**src/rtl/sap1_controlador_sequenciador_if.sv**
```systemverilog
// rtl/sap1_controlador_sequenciador_if.sv - SAP-1 sequencer run/opcode inputs and control word bundle
interface sap1_controlador_sequenciador_if;
  logic       run;
  logic [3:0] opcode;
  logic       PC_INC, PC_OUT, MAR_IN, RAM_OUT, IR_IN, IR_OUT;
  logic       ACC_IN, ACC_OUT, B_IN, ULA_SUB, ULA_OUT, OUT_IN;
  logic [5:0] t_state;
  logic       halted;

  modport master (
    output run, opcode,
    input  PC_INC, PC_OUT, MAR_IN, RAM_OUT, IR_IN, IR_OUT,
    input  ACC_IN, ACC_OUT, B_IN, ULA_SUB, ULA_OUT, OUT_IN,
    input  t_state, halted
  );

  modport slave (
    input  run, opcode,
    output PC_INC, PC_OUT, MAR_IN, RAM_OUT, IR_IN, IR_OUT,
    output ACC_IN, ACC_OUT, B_IN, ULA_SUB, ULA_OUT, OUT_IN,
    output t_state, halted
  );
endinterface

```
**src/rtl/sap1_controlador_sequenciador.sv**
```systemverilog
// rtl/sap1_controlador_sequenciador.sv - SAP-1 one-hot T1..T6 ring counter and instruction decoder
module sap1_controlador_sequenciador (
  input logic                             clock,
  input logic                             clear,
  sap1_controlador_sequenciador_if.slave ctl
);

  typedef enum logic [5:0] {
    T1 = 6'b000001,
    T2 = 6'b000010,
    T3 = 6'b000100,
    T4 = 6'b001000,
    T5 = 6'b010000,
    T6 = 6'b100000
  } t_state_e;

  localparam logic [3:0] OP_LDA = 4'b0000;
  localparam logic [3:0] OP_ADD = 4'b0001;
  localparam logic [3:0] OP_SUB = 4'b0010;
  localparam logic [3:0] OP_OUT = 4'b1110;
  localparam logic [3:0] OP_HLT = 4'b1111;

  typedef struct packed {
    logic pc_inc, pc_out, mar_in, ram_out, ir_in, ir_out;
    logic acc_in, acc_out, b_in, ula_sub, ula_out, out_in;
  } ctrl_t;

  t_state_e t_state_q;
  logic     halted_q;
  ctrl_t    ctrl;

  // A corrupted ring is forced back to T1 even while run is low.
  always_ff @(posedge clock) begin
    if (!clear) begin
      t_state_q <= T1;
      halted_q  <= 1'b0;
    end else if (!$onehot(t_state_q)) begin
      t_state_q <= T1;
    end else if (ctl.run && !halted_q) begin
      if (t_state_q == T4 && ctl.opcode == OP_HLT) begin
        halted_q <= 1'b1;
      end else begin
        case (t_state_q)
          T1:      t_state_q <= T2;
          T2:      t_state_q <= T3;
          T3:      t_state_q <= T4;
          T4:      t_state_q <= T5;
          T5:      t_state_q <= T6;
          default: t_state_q <= T1;
        endcase
      end
    end
  end

  always_comb begin
    ctrl = '0;
    if (clear && ctl.run && !halted_q) begin
      case (t_state_q)
        T1: begin ctrl.pc_out = 1'b1; ctrl.mar_in = 1'b1; end
        T2: ctrl.pc_inc = 1'b1;
        T3: begin ctrl.ram_out = 1'b1; ctrl.ir_in = 1'b1; end
        T4: begin
          if (ctl.opcode == OP_LDA || ctl.opcode == OP_ADD || ctl.opcode == OP_SUB) begin
            ctrl.ir_out = 1'b1;
            ctrl.mar_in = 1'b1;
          end else if (ctl.opcode == OP_OUT) begin
            ctrl.acc_out = 1'b1;
            ctrl.out_in  = 1'b1;
          end
        end
        T5: begin
          if (ctl.opcode == OP_LDA) begin
            ctrl.ram_out = 1'b1;
            ctrl.acc_in  = 1'b1;
          end else if (ctl.opcode == OP_ADD || ctl.opcode == OP_SUB) begin
            ctrl.ram_out = 1'b1;
            ctrl.b_in    = 1'b1;
            ctrl.ula_sub = (ctl.opcode == OP_SUB);
          end
        end
        T6: begin
          if (ctl.opcode == OP_ADD || ctl.opcode == OP_SUB) begin
            ctrl.ula_out = 1'b1;
            ctrl.acc_in  = 1'b1;
            ctrl.ula_sub = (ctl.opcode == OP_SUB);
          end
        end
        default: ctrl = '0;
      endcase
    end
  end

  assign ctl.PC_INC  = ctrl.pc_inc;
  assign ctl.PC_OUT  = ctrl.pc_out;
  assign ctl.MAR_IN  = ctrl.mar_in;
  assign ctl.RAM_OUT = ctrl.ram_out;
  assign ctl.IR_IN   = ctrl.ir_in;
  assign ctl.IR_OUT  = ctrl.ir_out;
  assign ctl.ACC_IN  = ctrl.acc_in;
  assign ctl.ACC_OUT = ctrl.acc_out;
  assign ctl.B_IN    = ctrl.b_in;
  assign ctl.ULA_SUB = ctrl.ula_sub;
  assign ctl.ULA_OUT = ctrl.ula_out;
  assign ctl.OUT_IN  = ctrl.out_in;
  assign ctl.t_state = t_state_q;
  assign ctl.halted  = halted_q;

endmodule

```
**src/flat_wrapper.sv**
```systemverilog
// flat-port wrapper written by rule: the top's interface ports become plain ports
module sap1_controlador_sequenciador_flat 
  (clock, clear, ctl_run, ctl_opcode, ctl_PC_INC, ctl_PC_OUT, ctl_MAR_IN, ctl_RAM_OUT, ctl_IR_IN, ctl_IR_OUT, ctl_ACC_IN, ctl_ACC_OUT, ctl_B_IN, ctl_ULA_SUB, ctl_ULA_OUT, ctl_OUT_IN, ctl_t_state, ctl_halted);
  sap1_controlador_sequenciador_if ctl_i ();
  input logic clock;
  input logic clear;
  input wire logic [$bits(ctl_i.run)-1:0] ctl_run;
  input wire logic [$bits(ctl_i.opcode)-1:0] ctl_opcode;
  output wire logic [$bits(ctl_i.PC_INC)-1:0] ctl_PC_INC;
  output wire logic [$bits(ctl_i.PC_OUT)-1:0] ctl_PC_OUT;
  output wire logic [$bits(ctl_i.MAR_IN)-1:0] ctl_MAR_IN;
  output wire logic [$bits(ctl_i.RAM_OUT)-1:0] ctl_RAM_OUT;
  output wire logic [$bits(ctl_i.IR_IN)-1:0] ctl_IR_IN;
  output wire logic [$bits(ctl_i.IR_OUT)-1:0] ctl_IR_OUT;
  output wire logic [$bits(ctl_i.ACC_IN)-1:0] ctl_ACC_IN;
  output wire logic [$bits(ctl_i.ACC_OUT)-1:0] ctl_ACC_OUT;
  output wire logic [$bits(ctl_i.B_IN)-1:0] ctl_B_IN;
  output wire logic [$bits(ctl_i.ULA_SUB)-1:0] ctl_ULA_SUB;
  output wire logic [$bits(ctl_i.ULA_OUT)-1:0] ctl_ULA_OUT;
  output wire logic [$bits(ctl_i.OUT_IN)-1:0] ctl_OUT_IN;
  output wire logic [$bits(ctl_i.t_state)-1:0] ctl_t_state;
  output wire logic [$bits(ctl_i.halted)-1:0] ctl_halted;
  assign ctl_i.run = ctl_run;
  assign ctl_i.opcode = ctl_opcode;
  assign ctl_PC_INC = ctl_i.PC_INC;
  assign ctl_PC_OUT = ctl_i.PC_OUT;
  assign ctl_MAR_IN = ctl_i.MAR_IN;
  assign ctl_RAM_OUT = ctl_i.RAM_OUT;
  assign ctl_IR_IN = ctl_i.IR_IN;
  assign ctl_IR_OUT = ctl_i.IR_OUT;
  assign ctl_ACC_IN = ctl_i.ACC_IN;
  assign ctl_ACC_OUT = ctl_i.ACC_OUT;
  assign ctl_B_IN = ctl_i.B_IN;
  assign ctl_ULA_SUB = ctl_i.ULA_SUB;
  assign ctl_ULA_OUT = ctl_i.ULA_OUT;
  assign ctl_OUT_IN = ctl_i.OUT_IN;
  assign ctl_t_state = ctl_i.t_state;
  assign ctl_halted = ctl_i.halted;
  sap1_controlador_sequenciador u_core (.clock(clock), .clear(clear), .ctl(ctl_i));
endmodule
```
**config.mk**
```make
export PLATFORM = ihp-sg13g2
export DESIGN_NAME = sap1_controlador_sequenciador_flat
export DESIGN_NICKNAME = d
export VERILOG_FILES = /design/src/rtl/sap1_controlador_sequenciador_if.sv /design/src/rtl/sap1_controlador_sequenciador.sv /design/src/flat_wrapper.sv
export SDC_FILE = /design/constraint.sdc
export NUM_CORES = 1
export LEC_CHECK = 0
export BUFFER_PORTS_ARGS = -buffer_cell sg13g2_buf_2
export CORE_AREA = 17 17 80 83
export CTS_BUF_LIST = sg13g2_buf_16
export CTS_CLUSTER_DIAMETER = 30
export DETAILED_ROUTE_END_ITERATION = 10
export DIE_AREA = 0 0 97 100
export PLACE_DENSITY_LB_ADDON = 0.12
export SLEW_MARGIN = 30
export SYNTH_ARGS = -nofsm -noshare
export SYNTH_HDL_FRONTEND = slang
export SYNTH_SLANG_ARGS = --single-unit
```
**constraint.sdc**
```tcl
create_clock -name clock -period 1.75 [get_ports clock]
set_input_delay 0.175 -clock clock [delete_from_list [all_inputs] [get_ports clock]]
set_output_delay 0.175 -clock clock [all_outputs]
set_load 0.05 [all_outputs]
```
== Word level (Yosys, flattened, before mapping) ==
Cells that the tools add are included.
Storage, ports and cells
  RAM bits: 0
  input bits: 7
  memory bits (read-only): 0
  logic and storage cells: 53
  latch bits: 0
  memories: 0
  output and inout bits: 19
  flip-flop bits (word level): 7
Cells by class
  $lt $le $gt $ge: 0
  $add $sub $neg: 5
  reduce and logical (&&, ||, !) cells: 12
  shifts and indexed selects: 0
  equality and inequality tests: 11
  divide/modulo/power cells: 0
  $mul: 0
  mux-type cells: 22
  bitwise operators: 1
Operators with widths (number)
  one-hot mux 6 bit (5 select lines): 1
  2-to-1 mux 1 bit: 13
  2-to-1 mux 12 bit: 1
  == test 4 bit, second input constant: 2
  one-hot mux 1 bit (2 select lines): 4
  adder 1 x 1 -> 2 bit: 3
  adder 3 bit: 2
  == test 6 x 1 -> 1 bit, second input constant: 1
  == test 6 x 2 -> 1 bit, second input constant: 1
  == test 6 x 3 -> 1 bit, second input constant: 1
  == test 6 x 4 -> 1 bit, second input constant: 1
  == test 6 x 5 -> 1 bit, second input constant: 1
  == test 6 bit, second input constant: 1
  2-to-1 mux 2 bit: 3
  == test 4 x 1 -> 1 bit, second input constant: 1
  == test 4 x 2 -> 1 bit, second input constant: 1
  logical AND 1 bit: 4
  zero test 4 bit: 1
  AND reduction 2 bit: 2
  == test 3 x 1 -> 1 bit, second input constant: 1
  logical OR 1 bit: 3
  AND reduction 3 bit: 1
  zero test 1 bit: 1
  NOT 1 bit: 1

== Logic depth before layout (Yosys ltp) ==
Gate-level depths: netlist (run 1).
  word-level depth: 6
  depth in mapped cells: 6
  mapped depth without buffers: 5

== Least setup slack after synthesis (run 1) ==
No wires, ideal clock.
  path kind: register to output
  start point: register u_core.t_state_q[1] (netlist: u_core.ctl.t_state[1])
  end point: output port ctl_OUT_IN
  data required time: 1.575 ns
  slack: -0.278 ns
  cell stages (with the launch flop): 7
  buffers on the path: 2
  arrival: 1.853 ns
  cells stage by stage: dfrbpq_1 -> buf_8 -> or4_1 -> nor2_1 -> inv_1 -> nor4_1 -> buf_1
On the way
  cells in the longest elaborated chain, start to end: 3
RTL lines
  start, declared: RTL line sap1_controlador_sequenciador.sv:28  | t_state_e t_state_q;
  start signal, assigned: RTL line sap1_controlador_sequenciador.sv:35  | t_state_q <= T1;
  start signal, assigned: RTL line sap1_controlador_sequenciador.sv:38  | t_state_q <= T1;
  start signal, assigned: RTL line sap1_controlador_sequenciador.sv:44  | T1: t_state_q <= T2;
  == test 6 x 4 -> 1 bit: RTL line sap1_controlador_sequenciador.sv:58  | case (t_state_q)
  2-to-1 mux 1 bit: RTL line sap1_controlador_sequenciador.sv:58
  2-to-1 mux 12 bit: RTL line sap1_controlador_sequenciador.sv:57  | if (clear && ctl.run && !halted_q) begin
  end, declared: RTL line flat_wrapper.sv:20  | output wire logic [$bits(ctl_i.OUT_IN)-1:0] ctl_OUT_IN;
Every way passes these cells.

== Final worst setup path (run 1) ==
  start point: register u_core.halted_q (netlist: u_core.ctl.halted)
  end point: output port ctl_RAM_OUT
On the way
  cells in the longest elaborated chain, start to end: 3
RTL lines
  start, declared: RTL line sap1_controlador_sequenciador.sv:29  | logic halted_q;
  start signal, assigned: RTL line sap1_controlador_sequenciador.sv:36  | halted_q <= 1'b0;
  start signal, assigned: RTL line sap1_controlador_sequenciador.sv:41  | halted_q <= 1'b1;
  zero test 1 bit: RTL line sap1_controlador_sequenciador.sv:57
  logical AND 1 bit: RTL line sap1_controlador_sequenciador.sv:57
  2-to-1 mux 12 bit: RTL line sap1_controlador_sequenciador.sv:57
  end, declared: RTL line flat_wrapper.sv:12  | output wire logic [$bits(ctl_i.RAM_OUT)-1:0] ctl_RAM_OUT;
Every way passes these cells.

==> results.yml, run 1 <==
logic_synthesis:
  synth-seq-cells: 7
  yosys.area.top_type: "dfrbpq_1"
  muxShareOfSynthArea_pct: 8.78
  yosysTopAreaCellShare_pct: 27.7
  synth_compound_area_share_pct: 6.59
  synth_comb_area_leader: "simple AND/OR/NAND/NOR gates"
  ys_seq_area_share_pct: 27.7
  netlist_area_um2: 1240
  yosys_warnings: 1
  synth_cell_type_count: 29
  synthTopCellsByArea: "dfrbpq_1, mux2_1, buf_8, nor2_1, a21oi_1"
  synthXorXnorAreaFrac_pct: 4.69
  synthSimpleGateAreaFrac_pct: 40.4
  avgSynthCellArea_um2: 13.8
  synth_cells: 90
  yosys_most_used_dff: "dfrbpq_1"
placement:
  gp_congestion: 0.470
  place_area_um2: 1460
  io_buffers: 25
  place_hpwl_um: 2280
power_and_ir_drop:
  p_leak_nw: 142
  p_per_area_nw_per_um2: 421
  ir_worst_vdd_mv: 4.73
clocking:
  cts_setup_buffers: 0
  cts_sinks: 7
  clk-insertion-delay-late_ns: 0.12
  cts_max_path_buffers: 2
  ctsResizeCount: 0
  cts_max_level: 1
  root_buffer: "buf_16"
  cts_tree: "done"
  cts_hold_buffers: 0
  cts_buffers: 3
  cts.clk_slew.worst_paths_ns: 0.02
layout:
  drive_above_1_share_pct: 26.4
  final_cell_mix: "buf_2, nor2_1, inv_1, dfrbpq_1, tiehi"
  design_area_um2: 1600
  final_common_cell: "buf_2"
  syn2layout_area_growth_pct: 29.0
  fin_nets: 133
  diodes: 0
drt:
  drtAntennaViolNets: 0
  via_count: 667
  wirelength_um: 2750
  drc_errors: 0
  first_pass_iters: 3
  vias_per_cell: 5.34
  drt-initial-drc-count: 49
  wire_per_inst_um: 22.0
timing:
  period_needed_ns: 1.39
  drv_fanout: 0
  drv_slew: 0
  rsz0062_at_grt: "no"
  setup_viol_count_final: 0
  min_period_over_period_pct: 79.3
  hold_viol_final: 0
  fin_skew_ns: 0.000958
  tightestPinTransition_ns: 0.328
  whs_ns: 0.246
  relSlewSlack_pct: 86.9
  fin_setup_tns_ns: 0
  max_freq_mhz: 720
floorplan:
  fp.dieW_um: 97
  core_area_um2: 3770
  ioPinCount: 26
  die_height_um: 100
  start_util_pct: 32.8
  num_rows: 16
  dieArea_um2: 9700
  nWellTaps: 0
worst_setup_path:
  required_ns: 1.57
  critPathCaptureType: "primary output"
  cp_max_fo: 5
  r2r_end: "u_core.ctl.t_state[5]"
  path_class: "flop to primary output"
  startpoint_type: "flop"
  r2r-start: "u_core.ctl.t_state[4]"
  worstPathArrival_ns: 1.21
  critPathLaunch: "u_core.ctl.halted"
  regToRegSetupSlack_ns: 0.59
  cp-endpoint: "ctl_RAM_OUT"
  r2r_cells: 6
global_route:
  grt_usage_pct: 4.39
  grt-ovfl-total: 0
  grt_pass1_wl_um: 4460
  grt_max_degree: 9
  antenna_found_initial: 0
  grt_pass1_vias: 704
outcome:
  status: "completed"
worst_hold_path:
  min_path_type: "input pin to flop"
  hp-start: "clear"
  min_path_cells: 3
job:
  cap_violations: 0
-- critical path, cell delays in order, from the launching register on --
cell	delay, ns
dfrbpq_1	0.19
nand3b_1	0.22
nor3_1	0.16
nand2_1	0.16
nor3_1	0.13
or2_1	0.09
buf_2	0.14
-- power breakdown --
group / internal [mW] / switching, mW
sequential: 0.227 / 0.00470
combinational: 0.0525 / 0.0730
clock: 0.251 / 0.0656
total: 0.530 / 0.143
-- cells by family (layout without fill, tap and decap cells) --
family,count (synthesis),in the layout
other,1,7
flip-flops,7,7
XOR/XNOR,4,4
AND/OR/NAND/NOR,51,51
buffers and inverters,12,41
multiplexers,6,6
AO/OA/AOI/OAI,9,9
-- sequential cells by signal, summed over array words and instances (netlist names) --
register and cells:
u_core.ctl.halted 1, u_core.ctl.t_state 6
-- through the flow --
stage | util (%) | setup WS (ns) | power (mW) | instances
6_report | 42.4 | 0.362 | 0.673 | 125
5_1_grt | 42.4 | 0.211 | 0.700 | 125
4_1_cts | 42.4 | 0.341 | 0.679 | 125
3_5_place_dp | 38.6 | 0.456 | 0.359 | 121
3_3_place_gp | 38.6 | 0.513 | 0.360 | 121
2_1_floorplan | - | 0.0644 | 0.342 | 96
-- synthesized netlist by cell type, types with 2 or more instances --
| master | count |
|---|---|
| buf_4 | 2 |
| a21oi_1 | 6 |
| xnor2_1 | 3 |
| nand2b_1 | 6 |
| dfrbpq_1 | 7 |
| or2_1 | 3 |
| nand2_1 | 6 |
| inv_1 | 6 |
| nor3_1 | 6 |
| buf_8 | 3 |
| nor4_1 | 3 |
| or3_1 | 2 |
| and2_1 | 4 |
| nor2_1 | 8 |
| mux2_1 | 6 |
| nand3b_1 | 2 |
| o21ai_1 | 3 |
| nor2b_1 | 3 |
-- worst min path at each step --
| stage | endpoint | slack (ns) |
|---|---|---|
| after floorplan | u_core.ctl.halted | 0.27 |
| after global placement | u_core.ctl.halted | 0.31 |
| after detailed placement | u_core.ctl.halted | 0.31 |
| after CTS | u_core.ctl.halted | 0.25 |
| after global routing | u_core.ctl.halted | 0.27 |
| final | u_core.ctl.halted | 0.25 |
-- per-layer routing --
| layer | vias up | wire length [um] | share of wire (%) | GRT usage (%) |
|---|---|---|---|---|
| Metal1 | 373 | - | - | - |
| Metal2 | 288 | 1560 | 57 | 11.8 |
| Metal3 | 6 | 1160 | 42 | 6.53 |
| Metal4 | 0 | 25 | 0.91 | 0 |
| Metal5 | - | 0 | 0 | 0 |
-- area by class of cell --
class                           count  area [um^2]
Timing Repair Buffer               31          270
Inverter                            6         32.7
Multi-Input combinational cell     70          760
Fill cell                         253         2180
Clock inverter                      1         5.44
Tie cell                            7         50.8
Clock buffer                        3          136
Sequential cell                     7          343
(Power assumes the default switching activity.)
==> inputs of run 2 (changes only) <==
- clock period: 1.75 -> 1.1 ns (I/O delays scaled with it)
==> run 2 against run 1 <==
Against the previous run:
- the run now ends with setup timing unresolved
- final cell count increased by 21%
- sequential power is 63% higher
- power rose by 71%
- via count up 18%
- first-iteration DRC count increased by 18%
- non-clock buffer count increased by 26
- critical endpoint is now ctl_ACC_OUT
==> results.yml, run 2 (synthesis gave the netlist of run 1 again) <==
timing:
  hold_viol_final: 0
  drv_slew: 0
  period_needed_ns: 1.13
  setup_viol_count_final: 2
  min_period_over_period_pct: 103
  max_freq_mhz: 882
  drv_fanout: 0
  postLayoutSetupSlackWorst_ns: -0.0342
  whs_ns: 0.164
  tightestPinTransition_ns: 0.309
  rsz0062_at_grt: "yes"
  fin_skew_ns: 0.00240
  relSlewSlack_pct: 87.7
worst_setup_path:
  worstPathArrival_ns: 1.02
  r2r_cells: 5
  r2r-start: "u_core.ctl.t_state[2]"
  critPathCaptureType: "primary output"
  r2r_end: "u_core.ctl.t_state[1]"
  required_ns: 0.99
  regToRegSetupSlack_ns: 0.01
  cp_max_fo: 3
  startpoint_type: "flop"
  path_class: "flop to primary output"
placement:
  place_hpwl_um: 2410
  gp_congestion: 0.493
  place_area_um2: 1590
  io_buffers: 25
power_and_ir_drop:
  power_mw: 1.15
  p_per_area_nw_per_um2: 554
  ir_worst_vdd_mv: 4.82
  p_leak_nw: 122
clocking:
  cts_tree: "done"
  root_buffer: "buf_16"
  cts_max_level: 1
  clk-insertion-delay-late_ns: 0.12
  cts_sinks: 7
  cts_buffers: 3
  cts.clk_slew.worst_paths_ns: 0.02
  cts_max_path_buffers: 2
  cts_hold_buffers: 0
floorplan:
  dieArea_um2: 9700
  core_area_um2: 3770
  start_util_pct: 32.8
  die_height_um: 100
  num_rows: 16
  fp.dieW_um: 97
  nWellTaps: 0
  ioPinCount: 26
drt:
  wire_per_inst_um: 21.1
  wl_metal2_um: 1800
  first_pass_iters: 2
  drc_errors: 0
  via_count: 789
  vias_per_cell: 5.23
  dr_wl_metal3_um: 1350
  drtAntennaViolNets: 0
  drt-initial-drc-count: 58
  wl_metal4_um: 26
  wirelength_um: 3190
outcome:
  status: "complete, but fails checks"
  violations: "setup timing"
layout:
  fillers: 229
  drive_above_1_share_pct: 47.0
  final_common_cell: "buf_1"
  syn2layout_area_growth_pct: 67.8
  final_cell_mix: "buf_1, buf_2, buf_8"
  design_area_um2: 2080
  diodes: 0
  fin_nets: 159
  largest_reg_flops: 6
global_route:
  antenna_found_initial: 0
  grt_pass1_wl_um: 4920
  grt-ovfl-total: 0
  grt_max_degree: 9
  grt_usage_pct: 4.75
  grt_pass1_vias: 802
worst_hold_path:
  min_to: "u_core.ctl.halted"
  hp-start: "clear"
  min_path_type: "input pin to flop"
  min_path_cells: 3
job:
  cap_violations: 0
run 2: timing repair:
action / 4_1_cts / 5_1_grt
pin swaps: 4 / 16
gates resized for setup: 14 / 24
hold endpoints to repair: 0 / 0
setup endpoints to repair: 12 / 18
setup buffers: 10 / 9
run 2: where the power goes:
| part | switching [mW] | internal [mW] |
|---|---|---|
| combinational | 0.136 | 0.132 |
| sequential | 0.0123 | 0.365 |
| clock | 0.109 | 0.399 |
| total | 0.257 | 0.895 |
run 2: worst max-delay path: stages (launching register included):
cell and delay (ns):
dfrbpq_2 0.19, or4_1 0.24, nor2_2 0.10, inv_2 0.04
nor4_2 0.18, buf_8 0.15
run 2: worst max-delay path by stage:
stage	from	endpoint	slack, ns	depth (start not counted)
floorplan	u_core.ctl.t_state[5]	ctl_OUT_IN	-0.38	6
global placement	u_core.ctl.t_state[5]	u_core.ctl.t_state[2]	-0.01	5
detailed placement	u_core.ctl.t_state[2]	u_core.ctl.t_state[1]	0.008	5
CTS	u_core.ctl.t_state[5]	ctl_ACC_OUT	-0.04	5
global route	u_core.ctl.t_state[5]	ctl_ACC_OUT	-0.1	5
finish	u_core.ctl.t_state[5]	ctl_ACC_OUT	-0.03	5
run 2: final cells by class:
type | instances | area (um^2) | area share (%)
flip-flops and latches | 7 | 356 | 17.1
repair buffers | 57 | 637 | 30.6
clock buffers | 3 | 136 | 6.54
tie cells | 7 | 50.8 | 2.44
multi-input cells | 70 | 858 | 41.3
clock inverters | 1 | 5.44 | 0.262
inverters | 6 | 36.3 | 1.75
run 2: through the flow:
step                utilization [%]  worst slack [ns]  setup TNS, ns  instances
global placement               42.3           -0.0110        -0.0180        131
global route                   55.1           -0.0951         -0.685        151
CTS                            50.2           -0.0369        -0.0730        144
finish                         55.1           -0.0342        -0.0674        151
floorplan                         -            -0.376          -1.04         96
detailed placement             42.3           0.00759              0        131
run 2: metal layers:
metal | share of wire [%] | vias to the layer above | GRT usage, %
Metal5 | 0 | - | 0
Metal4 | 0.82 | 0 | 0
Metal3 | 43 | 6 | 7.37
Metal2 | 57 | 359 | 12.4
Metal1 | - | 424 | -
==> inputs of run 3 (changes only) <==
==> constraint.sdc (replaced) <==
create_clock -name clock -period 1.1 [get_ports clock]
set_input_delay 0.165 -clock clock [delete_from_list [all_inputs] [get_ports clock]]
set_output_delay 0.165 -clock clock [all_outputs]
set_load 0.05 [all_outputs]
==> run 3 against run 2 <==
Against the previous run:
- highest routed layer unchanged
- hold slack better by 0.095 ns
- critical endpoint unchanged
- clock skew decreased by 0.0018 ns
- largest power group unchanged
- sequential power barely moved
- power decreased by 1.1%
- flip-flop and latch count did not move
- fmax is 6.2% lower
- the flow still finishes with violations (setup timing)
- largest cell class unchanged
- utilization up 3.7 points
- critical path depth is the same
- register-to-register slack worse by 0.08 ns
- non-clock buffer count is 9 higher
==> results.yml, run 3 (synthesis gave the netlist of run 1 again) <==
outcome:
  status: "complete, but fails checks"
  violations: "setup timing"
drt:
  first_pass_iters: 4
  vias_per_cell: 5.09
  drt-initial-drc-count: 48
  drc_errors: 0
  via_count: 815
  wirelength_um: 3280
  drtAntennaViolNets: 0
  wire_per_inst_um: 20.5
layout:
  seq_area_um2: 356
  drive_above_1_share_pct: 41.9
  final_common_cell: "buf_1"
  diodes: 0
  fillers: 213
  final_core_util_pct: 58.8
  fin_nets: 168
  largest_reg_flops: 6
  final_cell_mix: "buf_1, buf_2, buf_8"
  syn2layout_area_growth_pct: 78.9
  multi_input_area_um2: 838
placement:
  post-place-ws_ns: -0.0495
  io_buffers: 25
  gp_congestion: 0.492
  place_hpwl_um: 2450
timing:
  period_needed_ns: 1.21
  setup_viol_count_final: 14
  fin_setup_tns_ns: -0.735
  max_freq_mhz: 827
  tightestPinTransition_ns: 0.217
  rsz0062_at_grt: "yes"
  postLayoutSetupSlackWorst_ns: -0.110
  drv_slew: 0
  fin_skew_ns: 0.000549
  min_period_over_period_pct: 110
  drv_fanout: 0
  whs_ns: 0.260
  hold_viol_final: 0
  relSlewSlack_pct: 91.3
floorplan:
  die_height_um: 100
  dieArea_um2: 9700
  core_area_um2: 3770
  ioPinCount: 26
  nWellTaps: 0
  num_rows: 16
  fp.dieW_um: 97
  start_util_pct: 32.8
power_and_ir_drop:
  ir_worst_vdd_mv: 6.74
  power_mw: 1.14
  p_per_area_nw_per_um2: 514
  p_leak_nw: 118
clocking:
  cts.clk_slew.worst_paths_ns: 0.02
  cts_buffers: 3
  cts_tree: "done"
  cts_max_path_buffers: 2
  cts_max_level: 1
  clk-insertion-delay-late_ns: 0.12
  cts_sinks: 7
  root_buffer: "buf_16"
worst_setup_path:
  cp_max_fo: 3
  path_class: "flop to primary output"
  path_delay_family: "simple AND/OR/NAND/NOR gates"
  path_cells: "or4_1 > nor2_2 > inv_2 > nor4_2 > buf_8"
  slowest_stage: "or4_1"
  slowest_delay_ns: 0.23
  crit_buf_inv: 2
  critPathCaptureType: "primary output"
  required_ns: 0.94
  worstPathArrival_ns: 1.04
  startpoint_type: "flop"
global_route:
  antenna_found_initial: 0
  grt_max_degree: 9
  grt-ovfl-total: 0
  grt_pass1_wl_um: 5010
  grt_usage_pct: 4.80
  grt_pass1_vias: 801
worst_hold_path:
  min_path_type: "input pin to flop"
job:
  cap_violations: 0
==> run 3: cell types whose count changed in the layout (fill, tap and decap cells not counted), sizes merged <==
cell / before / now
buf: 60 / 69
==> run 3: worst paths after layout <==
path                         start                     to  slack, ns  cells past startpoint
max          u_core.ctl.t_state[5]            ctl_ACC_OUT      -0.11                      5
min                          clear      u_core.ctl.halted       0.26                      3
max reg2reg  u_core.ctl.t_state[5]  u_core.ctl.t_state[4]      -0.07                      9
min reg2reg      u_core.ctl.halted      u_core.ctl.halted       0.38                      3
==> run 3: worst min-delay path, stage by stage <==
cell and delay, ns:
buf_2 0.06, inv_1 0.07, nor2_1 0.05
==> run 3: area by class of cell <==
cell class              instances  area share, %
multi-input cells              70           37.8
repair buffers                 66           35.9
flip-flops and latches          7           16.0
clock buffers                   3           6.14
tie cells                       7           2.29
inverters                       6           1.55
clock inverters                 1          0.245
==> run 3: per-stage QoR <==
stage,std cells,area [um^2]
after floorplan,96,1380
after global placement,139,1690
after detailed placement,139,1690
after CTS,151,2070
after global routing,160,2220
final,160,2220
==> run 3: layer usage <==
| layer | routed length [um] | vias to the layer above | track usage [%] | share of wire [%] |
|---|---|---|---|---|
| Metal2 | 2020 | 365 | 13.9 | 62 |
| Metal3 | 1200 | 8 | 6.49 | 37 |
| Metal1 | - | 442 | - | - |
| Metal4 | 58 | 0 | 0 | 1.8 |
| Metal5 | 0 | - | 0 | 0 |
==> run 3: power by group <==
| group | internal [mW] | switching (mW) |
|---|---|---|
| combinational | 0.122 | 0.136 |
| sequential | 0.365 | 0.0103 |
| clock | 0.399 | 0.108 |
| total | 0.886 | 0.254 |
==> run 3: timing repair <==
item                                    CTS  global route
endpoints found under the hold margin     0             0
hold buffers                              0             0
endpoints found under the setup margin   11            18
gates resized for setup                  25             9
cloned                                    0             0
setup buffers                             8             9
pin swaps                                 7             7
